This run uses the ASAP7 PDK with modified .lib files. The gates' delay, capacitance and power values were changed, so the results differ from those of the original ASAP7. The other PDK files (.lef, .gds, wire RC) are unchanged.

$ cat src/rtl/cpu_pkg.sv
// Shared definitions for the instruction-fetch slice.
//   XLEN / ILEN       : address and instruction widths
//   RESET_PC          : default program counter after reset (text segment base)
//   fetch_state_t     : fetch sequencer states
//   is_word_aligned() : true when an address sits on a 4-byte boundary
package cpu_pkg;

  localparam int XLEN = 32;
  localparam int ILEN = 32;

  localparam logic [XLEN-1:0] RESET_PC = 32'h0000_3000;

  typedef enum logic [2:0] {
    IDLE,
    REQ,
    RESP,
    HOLD,
    ERR
  } fetch_state_t;

  function automatic logic is_word_aligned(input logic [XLEN-1:0] addr);
    return (addr[1:0] == 2'b00);
  endfunction

endpackage

$ cat src/rtl/fetch_ctrl_if.sv
// Instruction-memory request/response bus.
//   imem_req    : fetch request (master -> memory)
//   imem_addr   : fetch address (master -> memory)
//   imem_gnt    : request accepted this cycle (memory -> master)
//   imem_rvalid : response data valid (memory -> master)
//   imem_rdata  : response instruction word (memory -> master)
interface fetch_ctrl_if
  import cpu_pkg::*;
  ();

  logic            imem_req;
  logic [XLEN-1:0] imem_addr;
  logic            imem_gnt;
  logic            imem_rvalid;
  logic [ILEN-1:0] imem_rdata;

  modport master (
    output imem_req,
    output imem_addr,
    input  imem_gnt,
    input  imem_rvalid,
    input  imem_rdata
  );

  modport slave (
    input  imem_req,
    input  imem_addr,
    output imem_gnt,
    output imem_rvalid,
    output imem_rdata
  );

endinterface

$ cat src/rtl/fetch_timeout_ctr.sv
// Response timeout counter for the fetch sequencer.
//   clk, rst_n : clock, asynchronous active-low reset
//   clear      : force the count back to zero
//   enable     : count one waiting cycle
//   expired    : count has reached MAX_WAIT-1, i.e. this is the last cycle
//                a response may still arrive without a fault
// The count saturates at MAX_WAIT and never wraps.
module fetch_timeout_ctr #(
  parameter int MAX_WAIT = 15
) (
  input  logic clk,
  input  logic rst_n,
  input  logic clear,
  input  logic enable,
  output logic expired
);

  localparam int CW = $clog2(MAX_WAIT + 1);
  localparam logic [CW-1:0] LIMIT   = CW'(MAX_WAIT - 1);
  localparam logic [CW-1:0] SAT_CNT = CW'(MAX_WAIT);

  logic [CW-1:0] cnt;

  always_ff @(posedge clk or negedge rst_n) begin
    if (!rst_n) begin
      cnt <= '0;
    end else if (clear) begin
      cnt <= '0;
    end else if (enable && (cnt != SAT_CNT)) begin
      cnt <= cnt + CW'(1);
    end
  end

  assign expired = (cnt == LIMIT);

endmodule

$ cat src/rtl/fetch_ctrl.sv
// Instruction-fetch sequencer for the single-cycle core.
// Owns the PC, issues one fetch per instruction over the imem bus, holds the
// fetched word while the core executes it, then loads the next-PC address.
// Misaligned fetch addresses and response timeouts park the block in a
// sticky error state that only rst_n clears.
//   clk, rst_n  : clock, asynchronous active-low reset
//   imem        : instruction-memory bus (master side)
//   ins         : current instruction, stable while ins_valid
//   ins_valid   : ins is under execution
//   iaddr       : address of ins (current PC)
//   npc_valid   : core finished ins, npc_addr is valid
//   npc_addr    : next instruction address
//   stall       : core stall, blocks the PC update
//   retire_cnt  : retired instruction count (wraps)
//   fetch_err   : sticky fault flag
//   err_addr    : PC captured when the fault occurred
module fetch_ctrl #(
  parameter logic [31:0] RESET_PC = cpu_pkg::RESET_PC,
  parameter int          MAX_WAIT = 15
) (
  input  logic                clk,
  input  logic                rst_n,
  fetch_ctrl_if.master        imem,
  output logic [31:0]         ins,
  output logic                ins_valid,
  output logic [31:0]         iaddr,
  input  logic                npc_valid,
  input  logic [31:0]         npc_addr,
  input  logic                stall,
  output logic [31:0]         retire_cnt,
  output logic                fetch_err,
  output logic [31:0]         err_addr
);

  import cpu_pkg::*;

  fetch_state_t state, state_nxt;
  logic [XLEN-1:0] pc;
  logic            tmo_clear;
  logic            tmo_en;
  logic            tmo_expired;
  logic            retire;

  fetch_timeout_ctr #(
    .MAX_WAIT (MAX_WAIT)
  ) u_tmo (
    .clk     (clk),
    .rst_n   (rst_n),
    .clear   (tmo_clear),
    .enable  (tmo_en),
    .expired (tmo_expired)
  );

  always_ff @(posedge clk or negedge rst_n) begin
    if (!rst_n) begin
      state <= IDLE;
    end else begin
      state <= state_nxt;
    end
  end

  always_comb begin
    state_nxt     = state;
    imem.imem_req = 1'b0;
    ins_valid     = 1'b0;
    fetch_err     = 1'b0;
    tmo_clear     = 1'b1;
    tmo_en        = 1'b0;
    retire        = 1'b0;
    case (state)
      IDLE: state_nxt = REQ;
      REQ: begin
        // A misaligned PC never reaches the bus.
        if (!is_word_aligned(pc)) begin
          state_nxt = ERR;
        end else begin
          imem.imem_req = 1'b1;
          if (imem.imem_gnt) state_nxt = RESP;
        end
      end
      RESP: begin
        tmo_clear = 1'b0;
        tmo_en    = !imem.imem_rvalid;
        // A response in the limit cycle still counts as on time.
        if (imem.imem_rvalid)   state_nxt = HOLD;
        else if (tmo_expired)   state_nxt = ERR;
      end
      HOLD: begin
        ins_valid = 1'b1;
        retire    = npc_valid && !stall;
        if (retire) state_nxt = REQ;
      end
      ERR: fetch_err = 1'b1;
      default: state_nxt = IDLE;
    endcase
  end

  always_ff @(posedge clk or negedge rst_n) begin
    if (!rst_n) begin
      pc         <= RESET_PC;
      ins        <= '0;
      retire_cnt <= '0;
      err_addr   <= '0;
    end else begin
      if ((state == REQ) && !is_word_aligned(pc)) begin
        err_addr <= pc;
      end
      if (state == RESP) begin
        if (imem.imem_rvalid)  ins      <= imem.imem_rdata;
        else if (tmo_expired)  err_addr <= pc;
      end
      if (retire) begin
        pc         <= npc_addr;
        retire_cnt <= retire_cnt + 32'd1;
      end
    end
  end

  assign imem.imem_addr = pc;
  assign iaddr          = pc;

endmodule

$ cat src/flat_wrapper.sv
// flat-port wrapper written by rule: the top's interface ports become plain ports
module fetch_ctrl_flat import cpu_pkg::*;
#(
  parameter logic [31:0] RESET_PC = cpu_pkg::RESET_PC,
  parameter int          MAX_WAIT = 15
)
  (clk, rst_n, ins, ins_valid, iaddr, npc_valid, npc_addr, stall, retire_cnt, fetch_err, err_addr, imem_imem_req, imem_imem_addr, imem_imem_gnt, imem_imem_rvalid, imem_imem_rdata);
  fetch_ctrl_if imem_i ();
  input  logic clk;
  input  logic rst_n;
  output logic [31:0] ins;
  output logic ins_valid;
  output logic [31:0] iaddr;
  input  logic npc_valid;
  input  logic [31:0] npc_addr;
  input  logic stall;
  output logic [31:0] retire_cnt;
  output logic fetch_err;
  output logic [31:0] err_addr;
  output wire logic [$bits(imem_i.imem_req)-1:0] imem_imem_req;
  output wire logic [$bits(imem_i.imem_addr)-1:0] imem_imem_addr;
  input wire logic [$bits(imem_i.imem_gnt)-1:0] imem_imem_gnt;
  input wire logic [$bits(imem_i.imem_rvalid)-1:0] imem_imem_rvalid;
  input wire logic [$bits(imem_i.imem_rdata)-1:0] imem_imem_rdata;
  assign imem_imem_req = imem_i.imem_req;
  assign imem_imem_addr = imem_i.imem_addr;
  assign imem_i.imem_gnt = imem_imem_gnt;
  assign imem_i.imem_rvalid = imem_imem_rvalid;
  assign imem_i.imem_rdata = imem_imem_rdata;
  fetch_ctrl #(.RESET_PC(RESET_PC), .MAX_WAIT(MAX_WAIT)) u_core (.clk(clk), .rst_n(rst_n), .imem(imem_i), .ins(ins), .ins_valid(ins_valid), .iaddr(iaddr), .npc_valid(npc_valid), .npc_addr(npc_addr), .stall(stall), .retire_cnt(retire_cnt), .fetch_err(fetch_err), .err_addr(err_addr));
endmodule
$ cat config.mk
export PLATFORM = asap7
export DESIGN_NAME = fetch_ctrl_flat
export DESIGN_NICKNAME = d
export VERILOG_FILES = /design/src/rtl/cpu_pkg.sv /design/src/rtl/fetch_ctrl_if.sv /design/src/rtl/fetch_timeout_ctr.sv /design/src/rtl/fetch_ctrl.sv /design/src/flat_wrapper.sv
export SDC_FILE = /design/constraint.sdc
export NUM_CORES = 1
export LEC_CHECK = 0
export BUFFER_PORTS_ARGS = -buffer_cell BUFx2_ASAP7_75t_R
export CAP_MARGIN = 10
export CORE_UTILIZATION = 35
export CORNER = TC
export CTS_CLUSTER_SIZE = 14
export DETAILED_ROUTE_END_ITERATION = 6
export PLACE_DENSITY = 0.71
export SLEW_MARGIN = 20
export SYNTH_ARGS = -nofsm -noshare
export SYNTH_HDL_FRONTEND = slang
export SYNTH_HIERARCHICAL = 1
export SYNTH_MINIMUM_KEEP_SIZE = 0
export SYNTH_SLANG_ARGS = --single-unit
export TC_NLDM_LIB_FILES = /design/modified/asap7sc7p5t_AO_RVT_TT_nldm_211120.lib /design/modified/asap7sc7p5t_INVBUF_RVT_TT_nldm_220122.lib /design/modified/asap7sc7p5t_OA_RVT_TT_nldm_211120.lib /design/modified/asap7sc7p5t_SIMPLE_RVT_TT_nldm_211120.lib /design/modified/asap7sc7p5t_SEQ_RVT_TT_nldm_220123.lib
$ cat constraint.sdc
# times in ps, capacitances in fF
create_clock -name clk -period 255 [get_ports clk]
set_input_delay 12.75 -clock clk [delete_from_list [all_inputs] [get_ports clk]]
set_output_delay 12.75 -clock clk [all_outputs]
set_load 0.5 [all_outputs]
$ cat asap7_excerpts/config.mk
# Excerpt of asap7/config.mk
# A value set with ?= is a default, which the design's own settings replace.
export DONT_USE_CELLS          = *x1p*_ASAP7* *xp*_ASAP7*
export DONT_USE_CELLS          += SDF* ICG*
export MIN_ROUTING_LAYER       ?= M2
export MIN_CLK_ROUTING_LAYER   ?= M4
export MAX_ROUTING_LAYER       ?= M7
$ cat asap7_excerpts/tech.lef
# Excerpt of asap7/lef/asap7_tech_1x_201209.lef
LAYER M2
  TYPE ROUTING ;
  DIRECTION HORIZONTAL ;
  WIDTH 0.018 ;
  PITCH 0.045 0.036 ;
END M2
LAYER M3
  TYPE ROUTING ;
  DIRECTION VERTICAL ;
  PITCH 0.036 ;
  WIDTH 0.018 ;
END M3
LAYER M4
  TYPE ROUTING ;
  DIRECTION HORIZONTAL ;
  PITCH 0.048 ;
  WIDTH 0.024 ;
END M4
LAYER M5
  TYPE ROUTING ;
  DIRECTION VERTICAL ;
  PITCH 0.048 ;
  WIDTH 0.024 ;
END M5
LAYER M6
  TYPE ROUTING ;
  DIRECTION HORIZONTAL ;
  PITCH 0.064 ;
  WIDTH 0.032 ;
END M6
LAYER M7
  TYPE ROUTING ;
  DIRECTION VERTICAL ;
  PITCH 0.064 ;
  WIDTH 0.032 ;
  TYPE ROUTING ;
  DIRECTION VERTICAL ;
END M7
# Excerpt of asap7/lef/asap7sc7p5t_28_R_1x_220121a.lef
SITE asap7sc7p5t
  CLASS CORE ;
  SIZE 0.054 BY 0.270 ;
END asap7sc7p5t
$ cat asap7_excerpts/setRC.tcl
# Excerpt of asap7/setRC.tcl
# Resistance in kohm and capacitance in fF, per um of wire. Final timing uses extracted values instead.
set_layer_rc -layer M2 -resistance 4.62311E-02 -capacitance 1.84542E-01
set_layer_rc -layer M3 -resistance 3.63251E-02 -capacitance 1.53955E-01
set_layer_rc -layer M4 -resistance 2.03083E-02 -capacitance 1.89434E-01
set_layer_rc -layer M5 -resistance 1.93005E-02 -capacitance 1.71593E-01
set_layer_rc -layer M6 -resistance 1.18619E-02 -capacitance 1.76146E-01
set_layer_rc -layer M7 -resistance 1.25311E-02 -capacitance 1.47030E-01
set_wire_rc -signal -resistance 3.23151E-02 -capacitance 1.73323E-01
set_wire_rc -clock -resistance 5.13971E-02 -capacitance 1.44549E-01
$ cat asap7_excerpts/modified/cells.lib
/* modified .lib (not the original values) */
/* Excerpt of the modified library that the flow read. Cells: for some kinds of gate, the type with
   the most instances after synthesis of run 1. It also covers part of the worst setup path after
   layout of run 1. Some of that path's arcs have their delay table, with only the index points near
   the path's slews and loads. Of an arc's conditions, only those that set its delay on the path are
   kept. Further tables are examples, with their first few index points only. Units and nominal
   conditions, the same in each file, are given once. Other cells, attributes and tables are
   omitted. */
/* /design/modified/asap7sc7p5t_AO_RVT_TT_nldm_211120.lib (modified) */
library (asap7sc7p5t_AO_RVT_TT_nldm_211120) {
  delay_model : table_lookup;
  capacitive_load_unit (1,ff);
  leakage_power_unit : "1pW";
  time_unit : "1ps";
  voltage_unit : "1V";
  input_threshold_pct_fall : 50;
  input_threshold_pct_rise : 50;
  nom_voltage : 0.7;
  output_threshold_pct_fall : 50;
  output_threshold_pct_rise : 50;
  slew_lower_threshold_pct_fall : 10;
  slew_lower_threshold_pct_rise : 10;
  slew_upper_threshold_pct_fall : 90;
  slew_upper_threshold_pct_rise : 90;
  lu_table_template (delay_template_7x7_x1) {
    variable_1 : input_net_transition;
    variable_2 : total_output_net_capacitance;
  }
  power_lut_template (power_template_7x7_x1) {
    variable_1 : input_transition_time;
    variable_2 : total_output_net_capacitance;
  }
  cell (AO21x1_ASAP7_75t_R) {
    area : 0.08748;
    leakage_power () {
      value : 120.12;
    }
    pin (Y) {
      direction : output;
      function : "(A1 * A2) + (B)";
      timing () {
        related_pin : "A1";
        timing_sense : positive_unate;
        timing_type : combinational;
        cell_rise (delay_template_7x7_x1) {
          index_1 ("5, 10");
          index_2 ("0.72, 1.44, 2.88");
          values ( \
            "17.6699, 21.1381, 27.4401", \
            "18.844, 22.3105, 28.6067" \
          );
        }
      }
      internal_power () {
        related_pin : "B";
        when : "(!A1 * !A2)";
        rise_power (power_template_7x7_x1) {
          index_1 ("5, 10");
          index_2 ("0.72, 1.44");
          values ( \
            "0.0970291, 0.100921", \
            "0.0930355, 0.0967075" \
          );
        }
      }
    }
    pin (A1) {
      direction : input;
      capacitance : 0.461501;
    }
    pin (A2) {
      direction : input;
      capacitance : 0.473117;
    }
    pin (B) {
      direction : input;
      capacitance : 0.473712;
    }
  }
}
/* /design/modified/asap7sc7p5t_INVBUF_RVT_TT_nldm_220122.lib (modified) */
library (asap7sc7p5t_INVBUF_RVT_TT_nldm_211120) {
  lu_table_template (delay_template_7x7_x1) {
    variable_1 : input_net_transition;
    variable_2 : total_output_net_capacitance;
  }
  power_lut_template (power_template_7x7_x1) {
    variable_1 : input_transition_time;
    variable_2 : total_output_net_capacitance;
  }
  cell (BUFx2_ASAP7_75t_R) {
    area : 0.0729;
    leakage_power () {
      value : 111.869;
    }
    pin (Y) {
      direction : output;
      function : "A";
    }
    pin (A) {
      direction : input;
      capacitance : 0.42208;
    }
  }
  cell (BUFx3_ASAP7_75t_R) {
    area : 0.08748;
    pin (Y) {
      direction : output;
      function : "A";
      timing () {
        related_pin : "A";
        timing_sense : positive_unate;
        timing_type : combinational;
        cell_fall (delay_template_7x7_x1) {
          index_1 ("5, 10, 20");
          index_2 ("1.44, 2.88, 5.76");
          values ( \
            "9.15173, 10.3767, 12.444", \
            "10.0831, 11.3115, 13.378", \
            "12.1124, 13.33, 15.385" \
          );
        }
      }
    }
    pin (A) {
      direction : input;
      capacitance : 0.497376;
    }
  }
  cell (INVx1_ASAP7_75t_R) {
    area : 0.04374;
    leakage_power () {
      value : 35.2996;
    }
    pin (Y) {
      direction : output;
      function : "!A";
      timing () {
        related_pin : "A";
        timing_sense : negative_unate;
        timing_type : combinational;
        cell_rise (delay_template_7x7_x1) {
          index_1 ("5, 10");
          index_2 ("0.72, 1.44");
          values ( \
            "4.48965, 6.39681", \
            "5.65458, 7.55034" \
          );
        }
      }
      internal_power () {
        related_pin : "A";
        rise_power (power_template_7x7_x1) {
          index_1 ("5, 10, 20");
          index_2 ("0.72, 1.44");
          values ( \
            "0.137381, 0.140975", \
            "0.131348, 0.134739", \
            "0.129232, 0.131376" \
          );
        }
      }
    }
    pin (A) {
      direction : input;
      capacitance : 0.483544;
    }
  }
}
/* /design/modified/asap7sc7p5t_OA_RVT_TT_nldm_211120.lib (modified) */
library (asap7sc7p5t_OA_RVT_TT_nldm_211120) {
  lu_table_template (delay_template_7x7_x1) {
    variable_1 : input_net_transition;
    variable_2 : total_output_net_capacitance;
  }
  cell (OA21x2_ASAP7_75t_R) {
    area : 0.10206;
    leakage_power () {
      value : 174.266;
    }
    pin (Y) {
      direction : output;
      function : "(A1 * B) + (A2 * B)";
      timing () {
        related_pin : "A1";
        timing_sense : positive_unate;
        timing_type : combinational;
        cell_rise (delay_template_7x7_x1) {
          index_1 ("5, 10");
          index_2 ("1.44, 2.88, 5.76");
          values ( \
            "12.4106, 14.5805, 18.3467", \
            "13.3054, 15.4739, 19.2354" \
          );
        }
      }
    }
    pin (A1) {
      direction : input;
      capacitance : 0.54359;
    }
    pin (A2) {
      direction : input;
      capacitance : 0.573193;
    }
    pin (B) {
      direction : input;
      capacitance : 0.561201;
    }
  }
}
/* /design/modified/asap7sc7p5t_SIMPLE_RVT_TT_nldm_211120.lib (modified) */
library (asap7sc7p5t_SIMPLE_RVT_TT_nldm_211120) {
  lu_table_template (delay_template_7x7_x1) {
    variable_1 : input_net_transition;
    variable_2 : total_output_net_capacitance;
  }
  cell (AND2x2_ASAP7_75t_R) {
    area : 0.08748;
    leakage_power () {
      value : 145.292;
    }
    pin (Y) {
      direction : output;
      function : "(A * B)";
      timing () {
        related_pin : "A";
        timing_sense : positive_unate;
        timing_type : combinational;
        cell_rise (delay_template_7x7_x1) {
          index_1 ("5, 10");
          index_2 ("1.44, 2.88, 5.76");
          values ( \
            "14.9124, 17.6622, 22.4398", \
            "15.842, 18.5835, 23.3795" \
          );
        }
      }
    }
    pin (A) {
      direction : input;
      capacitance : 0.405994;
    }
    pin (B) {
      direction : input;
      capacitance : 0.44211;
    }
  }
  cell (NAND2x1_ASAP7_75t_R) {
    area : 0.08748;
    leakage_power () {
      value : 108.57;
    }
    pin (Y) {
      direction : output;
      function : "(!A) + (!B)";
      timing () {
        related_pin : "A";
        timing_sense : negative_unate;
        timing_type : combinational;
        cell_rise (delay_template_7x7_x1) {
          index_1 ("5, 10");
          index_2 ("0.72, 1.44");
          values ( \
            "7.99037, 10.2728", \
            "9.31123, 11.6686" \
          );
        }
      }
    }
    pin (A) {
      direction : input;
      capacitance : 0.782245;
    }
    pin (B) {
      direction : input;
      capacitance : 0.782361;
    }
  }
  cell (NOR2x1_ASAP7_75t_R) {
    area : 0.08748;
    leakage_power () {
      value : 101.758;
    }
    pin (Y) {
      direction : output;
      function : "(!A * !B)";
      timing () {
        related_pin : "A";
        timing_sense : negative_unate;
        timing_type : combinational;
        cell_rise (delay_template_7x7_x1) {
          index_1 ("5, 10");
          index_2 ("0.72, 1.44");
          values ( \
            "9.49606, 12.3667", \
            "11.0345, 13.9278" \
          );
        }
      }
    }
    pin (A) {
      direction : input;
      capacitance : 0.931265;
    }
    pin (B) {
      direction : input;
      capacitance : 0.945977;
    }
  }
  cell (OR3x1_ASAP7_75t_R) {
    area : 0.08748;
    leakage_power () {
      value : 69.1505;
    }
    pin (Y) {
      direction : output;
      function : "(A) + (B) + (C)";
      timing () {
        related_pin : "C";
        timing_sense : positive_unate;
        timing_type : combinational;
        cell_fall (delay_template_7x7_x1) {
          index_1 ("20, 40, 80");
          index_2 ("0.72, 1.44");
          values ( \
            "28.0463, 31.2789", \
            "31.3654, 34.6298", \
            "36.1179, 39.5211" \
          );
        }
      }
    }
    pin (A) {
      direction : input;
      capacitance : 0.490952;
    }
    pin (B) {
      direction : input;
      capacitance : 0.459041;
    }
    pin (C) {
      direction : input;
      capacitance : 0.459279;
    }
  }
  cell (OR4x1_ASAP7_75t_R) {
    area : 0.10206;
    pin (Y) {
      direction : output;
      function : "(A) + (B) + (C) + (D)";
      timing () {
        related_pin : "C";
        timing_sense : positive_unate;
        timing_type : combinational;
        cell_fall (delay_template_7x7_x1) {
          index_1 ("10, 20, 40");
          index_2 ("1.44, 2.88");
          values ( \
            "36.9835, 42.9296", \
            "38.8166, 44.7467", \
            "42.2773, 48.1977" \
          );
        }
      }
    }
    pin (A) {
      direction : input;
      capacitance : 0.494825;
    }
    pin (B) {
      direction : input;
      capacitance : 0.45804;
    }
    pin (C) {
      direction : input;
      capacitance : 0.454655;
    }
    pin (D) {
      direction : input;
      capacitance : 0.470803;
    }
  }
  cell (OR5x1_ASAP7_75t_R) {
    area : 0.11664;
    pin (Y) {
      direction : output;
      function : "(A) + (B) + (C) + (D) + (E)";
      timing () {
        related_pin : "E";
        timing_sense : positive_unate;
        timing_type : combinational;
        cell_fall (delay_template_7x7_x1) {
          index_1 ("5, 10");
          index_2 ("0.72, 1.44, 2.88");
          values ( \
            "40.8854, 44.9872, 51.5068", \
            "41.8771, 45.9459, 52.5032" \
          );
        }
      }
    }
    pin (A) {
      direction : input;
      capacitance : 0.428829;
    }
    pin (B) {
      direction : input;
      capacitance : 0.389824;
    }
    pin (C) {
      direction : input;
      capacitance : 0.388445;
    }
    pin (D) {
      direction : input;
      capacitance : 0.388968;
    }
    pin (E) {
      direction : input;
      capacitance : 0.419934;
    }
  }
  cell (TIEHIx1_ASAP7_75t_R) {
    area : 0.04374;
    leakage_power () {
      value : 0.561173;
    }
    pin (H) {
      direction : output;
      function : "1";
    }
  }
  cell (XNOR2x1_ASAP7_75t_R) {
    area : 0.17496;
    pin (Y) {
      direction : output;
      function : "(A * B) + (!A * !B)";
      timing () {
        related_pin : "B";
        timing_sense : negative_unate;
        timing_type : combinational;
        when : "!A";
        cell_rise (delay_template_7x7_x1) {
          index_1 ("10, 20");
          index_2 ("0.72, 1.44, 2.88");
          values ( \
            "10.9277, 13.7069, 19.119", \
            "13.2745, 16.2438, 21.6534" \
          );
        }
      }
    }
    pin (A) {
      direction : input;
      capacitance : 1.10928;
    }
    pin (B) {
      direction : input;
      capacitance : 1.10694;
    }
  }
  cell (XNOR2x2_ASAP7_75t_R) {
    area : 0.16038;
    leakage_power () {
      value : 160.845;
    }
    pin (Y) {
      direction : output;
      function : "(A * B) + (!A * !B)";
    }
    pin (A) {
      direction : input;
      capacitance : 0.710038;
    }
    pin (B) {
      direction : input;
      capacitance : 0.686454;
    }
  }
}
/* /design/modified/asap7sc7p5t_SEQ_RVT_TT_nldm_220123.lib (modified) */
library (asap7sc7p5t_SEQ_RVT_TT_nldm_220123) {
  lu_table_template (delay_template_7x7) {
    variable_1 : input_net_transition;
    variable_2 : total_output_net_capacitance;
  }
  power_lut_template (passive_power_template_7x1) {
    variable_1 : input_transition_time;
  }
  cell (DFFASRHQNx1_ASAP7_75t_R) {
    area : 0.37908;
    leakage_power () {
      value : 193.332;
    }
    pin (QN) {
      direction : output;
      function : "IQN";
      timing () {
        related_pin : "CLK";
        timing_sense : non_unate;
        timing_type : rising_edge;
        cell_fall (delay_template_7x7) {
          index_1 ("5, 10, 20");
          index_2 ("0.72, 1.44, 2.88");
          values ( \
            "44.992, 49.9944, 57.8058", \
            "46.4639, 51.4778, 59.293", \
            "49.3513, 54.3665, 62.1833" \
          );
        }
      }
    }
    pin (CLK) {
      direction : input;
      capacitance : 0.356432;
      internal_power () {
        when : "(!D * !RESETN * !SETN * !QN)";
        rise_power (passive_power_template_7x1) {
          index_1 ("5, 10");
          values ( \
            "0.317747, 0.314289" \
          );
        }
      }
    }
    pin (D) {
      direction : input;
      capacitance : 0.432493;
    }
    pin (RESETN) {
      direction : input;
      capacitance : 0.569638;
    }
    pin (SETN) {
      direction : input;
      capacitance : 0.831176;
    }
    ff (IQN,IQNN) {
      clear : "!SETN";
      clocked_on : "CLK";
      next_state : "!D";
      preset : "!RESETN";
    }
  }
}
(results with the modified .lib)
# After elaboration in Yosys (flattened, before gate mapping)
# Index checks and enable logic that the tools add are counted.
# W data, S select, Z words.
# classes
add_sub_neg,2
n_reduce_logical,10
eq_ne,10
bitwise,1
muxes,18
# ops
operator,count
$mux W32,4
$add A32 B1 Y32 const B,1
$mux W3,5
$pmux W3 S5,1
$mux W4,2
$eq A3 B2 Y1 const B,2
$mux W1,6
$add A4 B1 Y4 const B,1
$eq A4 B4 Y1 const B,1
$ne A4 B4 Y1 const B,1
$reduce_and A4 Y1,1
$eq A3 B1 Y1 const B,1
$eq A3 B3 Y1 const B,1
$logic_and A1 B1 Y1,3
$logic_not A1 Y1,3
$logic_not A3 Y1,1
$ne A3 B2 Y1 const B,1
$ne A3 B3 Y1 const B,1
$logic_not A2 Y1,1
$ne A2 B1 Y1 const B,1
$ne A2 B2 Y1 const B,1
$reduce_and A2 Y1,1
$not A1 Y1,1
# word_totals
elab_cells,47
register_bits,135
input_bits,70

# Logic depth before layout (Yosys ltp)
# Gate-level depths: netlist of run 1.
# depth
word_depth,7
mapped_depth,9

# Modules after synthesis
# Netlist of run 1, hierarchy kept.
# by_module_without_submodules
module,cells_each,n_inst,area_per_inst_um2
fetch_ctrl,628,1,90.017
fetch_timeout_ctr,22,1,3.251

# Least setup slack after synthesis of run 1
# Ideal clock, no wire load.
# synth_path
kind,register to register
startpoint,reg u_core.retire_cnt[5]
endpoint,reg u_core.retire_cnt[28]
setup_ps,18.3
arrival_ps,231.5
path_stages_with_launch,6
path_slack_ps,5.2
period_less_slack_ps,249.8
t_required_ps,236.7
path_cell_list,DFFASRHQNx1 > OR4x1 > OR5x1 > OR4x1 > OR4x1 > XNOR2x1
# synth_between
elab_chain_cells,1
# synth_lines
item,line_no,rtl
start: declaration,fetch_ctrl.sv:30,"output logic [31:0] retire_cnt,"
start signal: assignment,fetch_ctrl.sv:114,retire_cnt <= retire_cnt + 32'd1;
$add A32 B1 Y32,fetch_ctrl.sv:114,
# No other way between the ends.
# A chain may end at the register's enable or synchronous reset.

# Worst setup path after layout of run 1
# layout_path
startpoint,reg u_core.retire_cnt[8]
endpoint,reg u_core.retire_cnt[30]
# The elaborated chain is that of the path after synthesis.

# Use of the excerpt's cells after synthesis of run 1
# synth_cells_by_type
cell,count,total_area_um2
INVx1,138,6.036
DFFASRHQNx1,135,51.176
AO21x1,67,5.861
BUFx2,58,4.228
NOR2x1,39,3.412
OA21x2,35,3.572
NAND2x1,34,2.974
AND2x2,33,2.887
OR3x1,23,2.012
OR4x1,22,2.245
XNOR2x2,21,3.368
XNOR2x1,10,1.750
OR5x1,10,1.166
TIEHIx1,2,0.087
BUFx3,1,0.087
other types (11),22,2.406
total,650,93.268

# Slew, load and delay along the final worst setup path of run 1
# Extracted parasitics: loads include the wires, and delays are computed at the effective capacitance, not at the whole load.
# layout_path_start
kind,register to register
launch_clock_arrival_ps,38.8
# layout_path_arcs
cell,arc,edge_in_out,input_wire_delay_ps,in_slew_ps,output_load_fF,arc_delay_ps
DFFASRHQNx1,CLK to QN,rise to fall,0.0,6.8,1.22,49.0
OR4x1,D to Y,fall to fall,0.1,21.9,1.23,38.4
BUFx3,A to Y,fall to fall,0.1,15.9,2.06,11.7
OR5x1,E to Y,fall to fall,0.1,5.4,1.07,42.9
OR4x1,C to Y,fall to fall,0.1,16.8,2.34,41.8
OR3x1,C to Y,fall to fall,0.4,23.7,1.26,31.0
XNOR2x1,B to Y,fall to rise,0.1,14.2,0.57,11.3
# layout_capture
arrival_ps,266.0
t_required_ps,276.2
path_slack_ps,10.3

(results with the modified .lib)
==> metrics.txt, run 1 <==
CTS buffer count 17; P&R area growth vs syn 42.2%; clock skew 3.08 ps; total power 3.39 mW; r2r startpoint u_core/retire_cnt[8]$_DFFE_PN0P_; CP endpoint kind flip-flop; Die Wd 18.3 um; Startpoint Class flip-flop; vias 7,377; CP max FO 3; syn_area_per_cell 0.143 sq um; share of the synthesized area in the top cell type 54.9%; Core ar. 263 sq um; Critical Path RT 276 ps; worst hold slack 7.38 ps; fmax 4090 MHz; Slew Viols, Final 0; H-tree depth 4; Final ANT Viol Nets 0; peak supply drop 10,100 uV; count of different cell masters after synthesis 26; fin cells 1,268; Max-Slew Margin vs Limit 76.8%; post-layout util 50.4%; Fillers 1,357; pin count of the biggest net entering global routing 47; fin nets 1,206; 1st-iter DRT viols 163; 1st-pass router iterations 3; post-route setup slack 10.3 ps; die area 336 sq um; PortBufs 232; Die Ht 18.3 um; Cells after DPL 1,102; clock-pin slew on the worst setup and hold paths 7 ps; dpl ws 10.7 ps; crit path from u_core/retire_cnt[8]$_DFFE_PN0P_; Num Clock Sinks 135; synthesized area 93.3 sq um; Warnings, synthesis 34; Final Critical Period 245 ps; run status completed; #FFs+latches synth 135; Area after DPL 118 sq um; vias per cell 5.82; drt wl/cell 1.73 um; Synth area leaders DFFASRHQNx1 (55%), INVx1 (6.5%), AO21x1 (6.3%), BUFx2 (4.5%), OA21x2 (3.8%); ANT cells 0; total grt overflow 0; Hold Path Class input port to asynchronous set/reset pin; Site Rows 60; post-synth top area cell DFFASRHQNx1; sequential share of the synthesized area 54.9%; Cells after Synth 650; final setup vio count 0; pwr/cell area 25,600 mW/mm^2; Top Ports 233; half-perimeter wire length after placement 1540 um; Longest Clk Path Bufs 2; Setup CP Type flip-flop to flip-flop; Clock Latency Late Sink 40 ps; RSZ-0062 raised after global routing false; final hold vios 0; Arr. time, crit path 266 ps; global-route wire length before repair 3540 um; Post-Route WL 2200 um; fraction of layout cells with a size suffix above 1 45.6%; Setup TNS Final 0 ps; final instance area 133 sq um; DRC Markers 0; Placer Congestion 0.531; Leak 73.1 nW; CTS tree done; initial core utilization 35.4%; fin crit share 96.0%; Worst Tran Pin Value 74.4 ps; GRT Util Overall 8.02%; clock tree root driver cell BUFx4; number of global-route vias before repair 7,062; MaxCap Viol Count 0
==> path summary, 6_finish.rpt <==
kind,endpoint,slack (ps),depth (start not counted)
worst max register to register,u_core/retire_cnt[30]$_DFFE_PN0P_,10,6
worst min register to register,u_core/err_addr[4]$_DFF_PN0_,49,2
worst max-delay path,u_core/retire_cnt[30]$_DFFE_PN0P_,10,6
max in group asynchronous,u_core/err_addr[11]$_DFF_PN0_,196,7
min in group clk,u_core/iaddr[27]$_DFFE_PN0P_,7,4
worst min-delay path,u_core/iaddr[13]$_DFFE_PN1P_,7,6
==> registers in the layout, indices dropped and copies added, names as in the netlist <==
register / cells
u_core/err_addr: 32
u_core/iaddr: 32
u_core/ins: 32
u_core/retire_cnt: 32
u_core/u_tmo/cnt: 4
u_core/state: 3
==> routing by layer <==
layer,global-route usage [%],vias up,wire (um)
M1,-,2806,-
M2,18.4,3931,852
M3,15.2,493,1020
M4,2.67,147,194
M5,3.48,0,123
M6,0,0,0
M7,0,-,0
==> cell families after synthesis <==
logic type	Yosys count	synth area share, %
DFF	135	54.9
buffers and inverters	199	11.2
AOI/OAI and AO/OA	109	11.2
and+or+nand+nor	174	17.1
xor gates and xnor gates	31	5.49
other	2	0.0938
==> worst max-delay path, stage by stage (launching register included) <==
cell,delay (ps)
DFFASRHQNx1,49
OR4x1,38
BUFx3,12
OR5x1,43
OR4x1,42
OR3x1,31
XNOR2x1,11
==> cell usage after synthesis, drive strengths merged <==
master     number
OR5            10
AND5            2
DFFASRHQN     135
AOI211          3
AND3            2
BUF            59
NAND2          34
AND2           33
OR2             6
OAI21           1
OA21           35
AOI21           2
TIEHI           2
XNOR2          31
OR3            23
AND4            2
OA211           1
INV           140
OR4            22
AO21           67
NOR2           40
==> report_power, final <==
| group | switching [mW] | internal, mW |
|---|---|---|
| Clock | 0.218 | 0.520 |
| Sequential | 0.125 | 1.13 |
| Combinational | 0.502 | 0.894 |
| Total | 0.845 | 2.54 |
==> what timing repair did <==
item                                   in CTS  in global routing
gates resized for setup                     0                  0
endpoints found under the hold margin     110                  1
setup buffers                               0                  0
hold buffers                              134                  1
==> cells in the final DEF, fill, tap and decap left out, types with 4 or more instances in the layout <==
cell,instances
BUFx3,22
OR3x1,23
BUFx10,18
INVx3,4
OA21x2,35
XNOR2x2,21
INVx1,138
OR2x2,6
BUFx6f,4
XNOR2x1,10
AO21x1,67
OR4x1,22
OR5x1,10
NAND2x1,34
NOR2x1,39
TIEHIx1,135
BUFx2,367
DFFASRHQNx1,135
AND2x2,33
==> layout make-up <==
class / count / area [sq um] / share of cell area (%)
clock inverters: 9 / 0.787 / 0.594
multi-input cells: 314 / 31.5 / 23.8
tie cells: 135 / 5.90 / 4.45
clock buffers: 22 / 4.30 / 3.24
inverters: 140 / 6.17 / 4.65
well taps: 120 / 3.50 / 2.64
repair buffers: 393 / 29.3 / 22.1
flip-flops and latches: 135 / 51.2 / 38.6
Power figures use the tool's default switching activity.
==> inputs of run 2 (changes only) <==
--- a/config.mk
+++ b/config.mk
@@ -5,13 +5,13 @@
 export SDC_FILE = /design/constraint.sdc
 export NUM_CORES = 1
 export LEC_CHECK = 0
-export BUFFER_PORTS_ARGS = -buffer_cell BUFx2_ASAP7_75t_R
 export CAP_MARGIN = 10
 export CORE_UTILIZATION = 35
 export CORNER = TC
 export CTS_CLUSTER_SIZE = 14
 export DETAILED_ROUTE_END_ITERATION = 6
-export PLACE_DENSITY = 0.71
+export DONT_BUFFER_PORTS = 1
+export PLACE_DENSITY = 0.62
 export SLEW_MARGIN = 20
 export SYNTH_ARGS = -nofsm -noshare
 export SYNTH_HDL_FRONTEND = slang
(results with the modified .lib)
==> run 2 against run 1 <==
Net effect: the flow now finishes with violations (max-slew violations); sequential power barely moved; clock skew rose by 0.22 ps; clock power fell by 9.2%; first-iteration DRC count rose by 13%; register-to-register slack barely moved; power fell by 8.4%; non-clock buffer count fell by 163; maximum frequency fell by 0.24%; sequential share of layout area rose by 3.9 points; count of clock-buffer cells in the layout fell by 2; wire length fell by 5.6%; core utilization fell by 4.6 points; largest power group is now sequential cells.
==> metrics.txt, run 2 (same netlist as run 1, synthesis figures left out) <==
crit path from u_core/state[2]$_DFFE_PN0P_; Leak 63.6 nW; CTS buffer count 17; vias 6,644; M3 usage 14.3%; worst hold slack 3.68 ps; Max-Slew Margin vs Limit -14.7%; half-perimeter wire length after placement 1390 um; Longest Clk Path Bufs 2; global-route wire length before repair 3230 um; Worst path top cell family by delay simple AND/OR/NAND/NOR gates; failing checks max-slew violations; Arr. time, crit path 269 ps; dpl ws 11.6 ps; fin crit share 96.2%; P&R area growth vs syn 29.3%; CP cell instances INVx2, OR5x1, OR5x1, BUFx3, OR5x1, XNOR2x2; M2 GRT Util 16.3%; M4 usage 3.22%; Final ANT Viol Nets 0; fmax 4080 MHz; Final Critical Period 245 ps; PortBufs 0; Critical Path RT 279 ps; initial core utilization 35.4%; Post-Route WL 2070 um; RSZ-0062 raised after global routing false; drt wl/cell 1.88 um; Worst Tran Pin Value 367 ps; Crit-path slowest cell DFFASRHQNx1; final setup vio count 0; die area 336 sq um; clock tree root driver cell BUFx4; Setup CP Type flip-flop to flip-flop; 1st-iter DRT viols 184; Die Wd 18.3 um; Hold Path Class input port to flip-flop; vias per cell 6.01; CTS tree done; Num Clock Sinks 135; Startpoint Class flip-flop; final hold vios 0; cts hold-fix bufs 182; Die Ht 18.3 um; CP endpoint kind flip-flop; MaxCap Viol Count 0; Clock Latency Late Sink 40 ps; fin cells 1,105; number of setup buffers added after CTS 0; CP dominant cell by count OR5x1; slowest stage delay, CP 49 ps; Cells after DPL 876; clock-pin slew on the worst setup and hold paths 8 ps; 1st-pass router iterations 5; pwr/cell area 25,800 mW/mm^2; H-tree depth 4; CP max FO 11; number of global-route vias before repair 6,177; Placer Congestion 0.538; GRT Util Overall 7.46%; commonest non-fill, non-tap cell in the layout BUFx2; Core ar. 263 sq um; ANT cells 0; fraction of layout cells with a size suffix above 1 36.5%; GR peak layer M2; r2r startpoint u_core/state[2]$_DFFE_PN0P_; Site Rows 60; total grt overflow 0; pin count of the biggest net entering global routing 136; clock skew 3.30 ps; commonest non-fill, non-tap cells in the layout BUFx2 (198), INVx1 (138), DFFASRHQNx1 (135), TIEHIx1 (135), AO21x1 (67); DRC Markers 0; Slew Viols, Final 46; Top Ports 233; run status complete, but fails checks; post-route setup slack 9.66 ps; CP Buf/Inv Count 2; fin nets 1,043; peak supply drop 10,300 uV; hold path start stall; Setup TNS Final 0 ps
-- run 2: cell types whose count changed in the layout (fill, tap and decap cells not counted), sizes merged --
| cell | delta |
|---|---|
| BUF | -165 |
| INV | +2 |
-- run 2: per-layer routing --
layer / part of all wire [%] / routed length, um
M2: 36 / 750
M3: 48 / 993
M4: 10 / 210
M5: 5.6 / 117
M6: 0 / 0
M7: 0 / 0
-- run 2: final cells by class --
| class | instances | area [sq um] |
|---|---|---|
| clock inverters | 11 | 0.933 |
| well taps | 120 | 3.50 |
| fillers | 1318 | 143 |
| inverters | 140 | 6.17 |
| tie cells | 135 | 5.90 |
| clock buffers | 20 | 3.69 |
| multi-input cells | 314 | 31.5 |
| repair buffers | 230 | 17.7 |
| flip-flops and latches | 135 | 51.2 |
-- run 2: worst reg2reg max path: cells and delay by family (launching register included) --
kind,cells,stage delay [ps]
simple gates,3,127
flops,1,49
xor+xnor,1,28
buf+inv,2,26
-- run 2: report_power, final --
| group | switching, mW | total, mW | internal (mW) |
|---|---|---|---|
| sequential | 0.125 | 1.26 | 1.13 |
| combinational | 0.464 | 1.18 | 0.714 |
| clock | 0.220 | 0.670 | 0.449 |
| total | 0.809 | 3.11 | 2.30 |
-- run 2: worst paths after layout --
kind	to	slack, ps	depth (start not counted)
max in group asynchronous	u_core/iaddr[20]$_DFFE_PN0P_	131	5
worst min-delay path	u_core/state[0]$_DFFE_PN0P_	4	3
worst max-delay path	u_core/retire_cnt[27]$_DFFE_PN0P_	10	6
worst max register to register	u_core/retire_cnt[27]$_DFFE_PN0P_	10	6
min in group asynchronous	u_core/err_addr[26]$_DFF_PN0_	5	5
worst min register to register	u_core/err_addr[12]$_DFF_PN0_	49	2
-- run 2: through the flow --
stage / cell area, sq um / total power [mW] / utilization [%]
final: 121 / 3.11 / 45.8
after global routing: 121 / 3.22 / 45.8
after CTS: 119 / 3.12 / 45.3
after detailed placement: 101 / 2.16 / 38.5
after global placement: 101 / 2.15 / 38.5
after floorplan: 99.1 / 2.13 / -
==> inputs of run 3 (changes only) <==
--- a/config.mk
+++ b/config.mk
@@ -6,12 +6,13 @@
 export NUM_CORES = 1
 export LEC_CHECK = 0
 export CAP_MARGIN = 10
+export CORE_MARGIN = 2
 export CORE_UTILIZATION = 35
 export CORNER = TC
 export CTS_CLUSTER_SIZE = 14
 export DETAILED_ROUTE_END_ITERATION = 6
 export DONT_BUFFER_PORTS = 1
-export PLACE_DENSITY = 0.62
+export PLACE_DENSITY = 0.6
 export SLEW_MARGIN = 20
 export SYNTH_ARGS = -nofsm -noshare
 export SYNTH_HDL_FRONTEND = slang
==> constraint.sdc (replaced) <==
# times in ps, capacitances in fF
create_clock -name clk -period 310 [get_ports clk]
set_input_delay 15.5 -clock clk [delete_from_list [all_inputs] [get_ports clk]]
set_output_delay 15.5 -clock clk [all_outputs]
set_load 0.5 [all_outputs]
(results with the modified .lib)
==> run 3 against run 2 <==
Net effect: the flow now finishes without violations; combinational power fell by 20%; largest cell class unchanged; power down 16%; core utilization fell by 0.14 points; flip-flop and latch count unchanged; final area decreased by 2.0%; clock skew up 3.2 ps; wire length up 11%.
==> metrics.txt, run 3 (same netlist as run 1, synthesis figures left out) <==
Final Critical Period 278 ps; P&R area growth vs syn 26.7%; commonest non-fill, non-tap cell in the layout BUFx2; clock tree root driver cell BUFx4; ANT cells 0; slowest stage delay, CP 58 ps; commonest non-fill, non-tap cells in the layout BUFx2 (185), INVx1 (138), DFFASRHQNx1 (135), TIEHIx1 (135), AO21x1 (67); vias per cell 6.13; Reg2Reg Capture Point u_core/retire_cnt[8]$_DFFE_PN0P_; Worst Tran Pin Value 145 ps; total grt overflow 0; CP Buf/Inv Count 2; crit path from u_core/state[2]$_DFFE_PN0P_; clock-pin slew on the worst setup and hold paths 7 ps; hold path start imem_imem_rdata[24]; die area 413 sq um; Leak 60.8 nW; MaxCap Viol Count 0; reg2reg path depth 6; Slew Viols, Final 0; Cells after DPL 851; CP max FO 17; worst reg-to-reg setup slack 32 ps; Startpoint Class flip-flop; Num Clock Sinks 135; Hold Path Class input port to flip-flop; Post-Route WL 2300 um; share of power burned in registers 39.8%; global-route wire length before repair 3400 um; peak supply drop 8350 uV; pwr/cell area 22,100 mW/mm^2; GRT Util Overall 6.54%; H-tree depth 4; Arr. time, crit path 300 ps; 1st-pass router iterations 4; CTS tree done; DRC Markers 0; Core ar. 259 sq um; pin count of the biggest net entering global routing 125; clock skew 6.53 ps; Net Sw Power 0.671 mW; number of global-route vias before repair 5,985; design internal power 1.94 mW; final hold vios 0; Setup TNS Final 0 ps; Comb power frac 36.3%; Longest Clk Path Bufs 2; fin cells 1,069; CP endpoint kind flip-flop; fin crit share 89.6%; CP cell instances INVx2, OR5x1, OR5x1, BUFx3, OR4x1, XNOR2x2; r2r startpoint u_core/state[2]$_DFFE_PN0P_; clock share of power 23.9%; Die Wd 20.3 um; Setup CP Type flip-flop to flip-flop; 1st-iter DRT viols 125; PortBufs 0; RSZ-0062 raised after global routing false; Critical Path RT 332 ps; initial core utilization 36.0%; Max-Slew Margin vs Limit 54.7%; CP dominant cell by count OR5x1; CTS buffer count 17; switch share 25.7%; Crit-path slowest cell DFFASRHQNx1; fmax 3600 MHz; Worst path top cell family by delay simple AND/OR/NAND/NOR gates; Placer Congestion 0.535; half-perimeter wire length after placement 1580 um; Hold Path Stages 3; run status completed; number of setup buffers added after CTS 0; Die Ht 20.3 um; fin nets 1,008; vias 6,556; Site Rows 59; Final ANT Viol Nets 0; Hold Path End u_core/ins[24]$_DFFE_PN0P_; final setup vio count 0; Clock Latency Late Sink 43 ps; drt wl/cell 2.15 um; fraction of layout cells with a size suffix above 1 34.3%; Top Ports 233
run 3: worst reg2reg max path: cells and delay by family (launching register included):
family / cells / stage delay (ps)
buffers and inverters: 2 / 30
DFF: 1 / 58
xor gates and xnor gates: 1 / 27
and+or+nand+nor: 3 / 143
run 3: routing by layer:
metal  wire length (um)  up-vias  global-route usage [%]  part of all wire (%)
M4                  329      160                    4.43                    14
M5                  164        0                    2.60                   7.1
M2                  784     3531                    13.2                    34
M6                    0        0                       0                     0
M7                    0        -                       0                     0
M3                 1030      456                    12.2                    45
M1                    -     2409                       -                     -
run 3: area by class of cell:
| class | count | area (sq um) |
|---|---|---|
| flip-flops and latches | 135 | 51.2 |
| clock inverters | 8 | 0.744 |
| repair buffers | 195 | 14.7 |
| multi-input cells | 314 | 31.5 |
| well taps | 118 | 3.44 |
| inverters | 140 | 6.17 |
| fillers | 1290 | 141 |
| tie cells | 135 | 5.90 |
| clock buffers | 24 | 4.52 |
run 3: power groups by stage:
stage               clock network [mW]  logic (mW)  registers [mW]
global placement                     0       0.725            1.04
finish                           0.625       0.946            1.04
floorplan                            0       0.720            1.03
CTS                              0.636       0.945            1.04
global route                     0.648        1.01            1.05
detailed placement                   0       0.729            1.04
run 3: timing repair:
action / in CTS / in global routing
endpoints found under the hold margin: 200 / 39
hold buffers: 147 / 39
endpoints found under the setup margin: 0 / 0
run 3: stage by stage:
step | instance area [sq um] | util, % | hold slack [ps] | power (mW) | worst slack, ps
2_1_floorplan | 99.1 | - | -7.43 | 1.75 | 60.2
3_3_place_gp | 99.2 | 38.3 | 3.46 | 1.76 | 43.7
3_5_place_dp | 99.2 | 38.3 | 3.49 | 1.77 | 42.6
4_1_cts | 115 | 44.6 | 0.0500 | 2.62 | 38.8
5_1_grt | 118 | 45.7 | 0.0620 | 2.71 | 26.5
6_report | 118 | 45.7 | 1.61 | 2.61 | 32.1
run 3: worst max path at each step:
stage                                              to  cells after the start
global route         u_core/retire_cnt[8]$_DFFE_PN0P_                      6
detailed placement   u_core/retire_cnt[8]$_DFFE_PN0P_                      6
CTS                  u_core/retire_cnt[8]$_DFFE_PN0P_                      6
floorplan           u_core/retire_cnt[28]$_DFFE_PN0P_                      5
finish               u_core/retire_cnt[8]$_DFFE_PN0P_                      6
global placement    u_core/retire_cnt[27]$_DFFE_PN0P_                      6
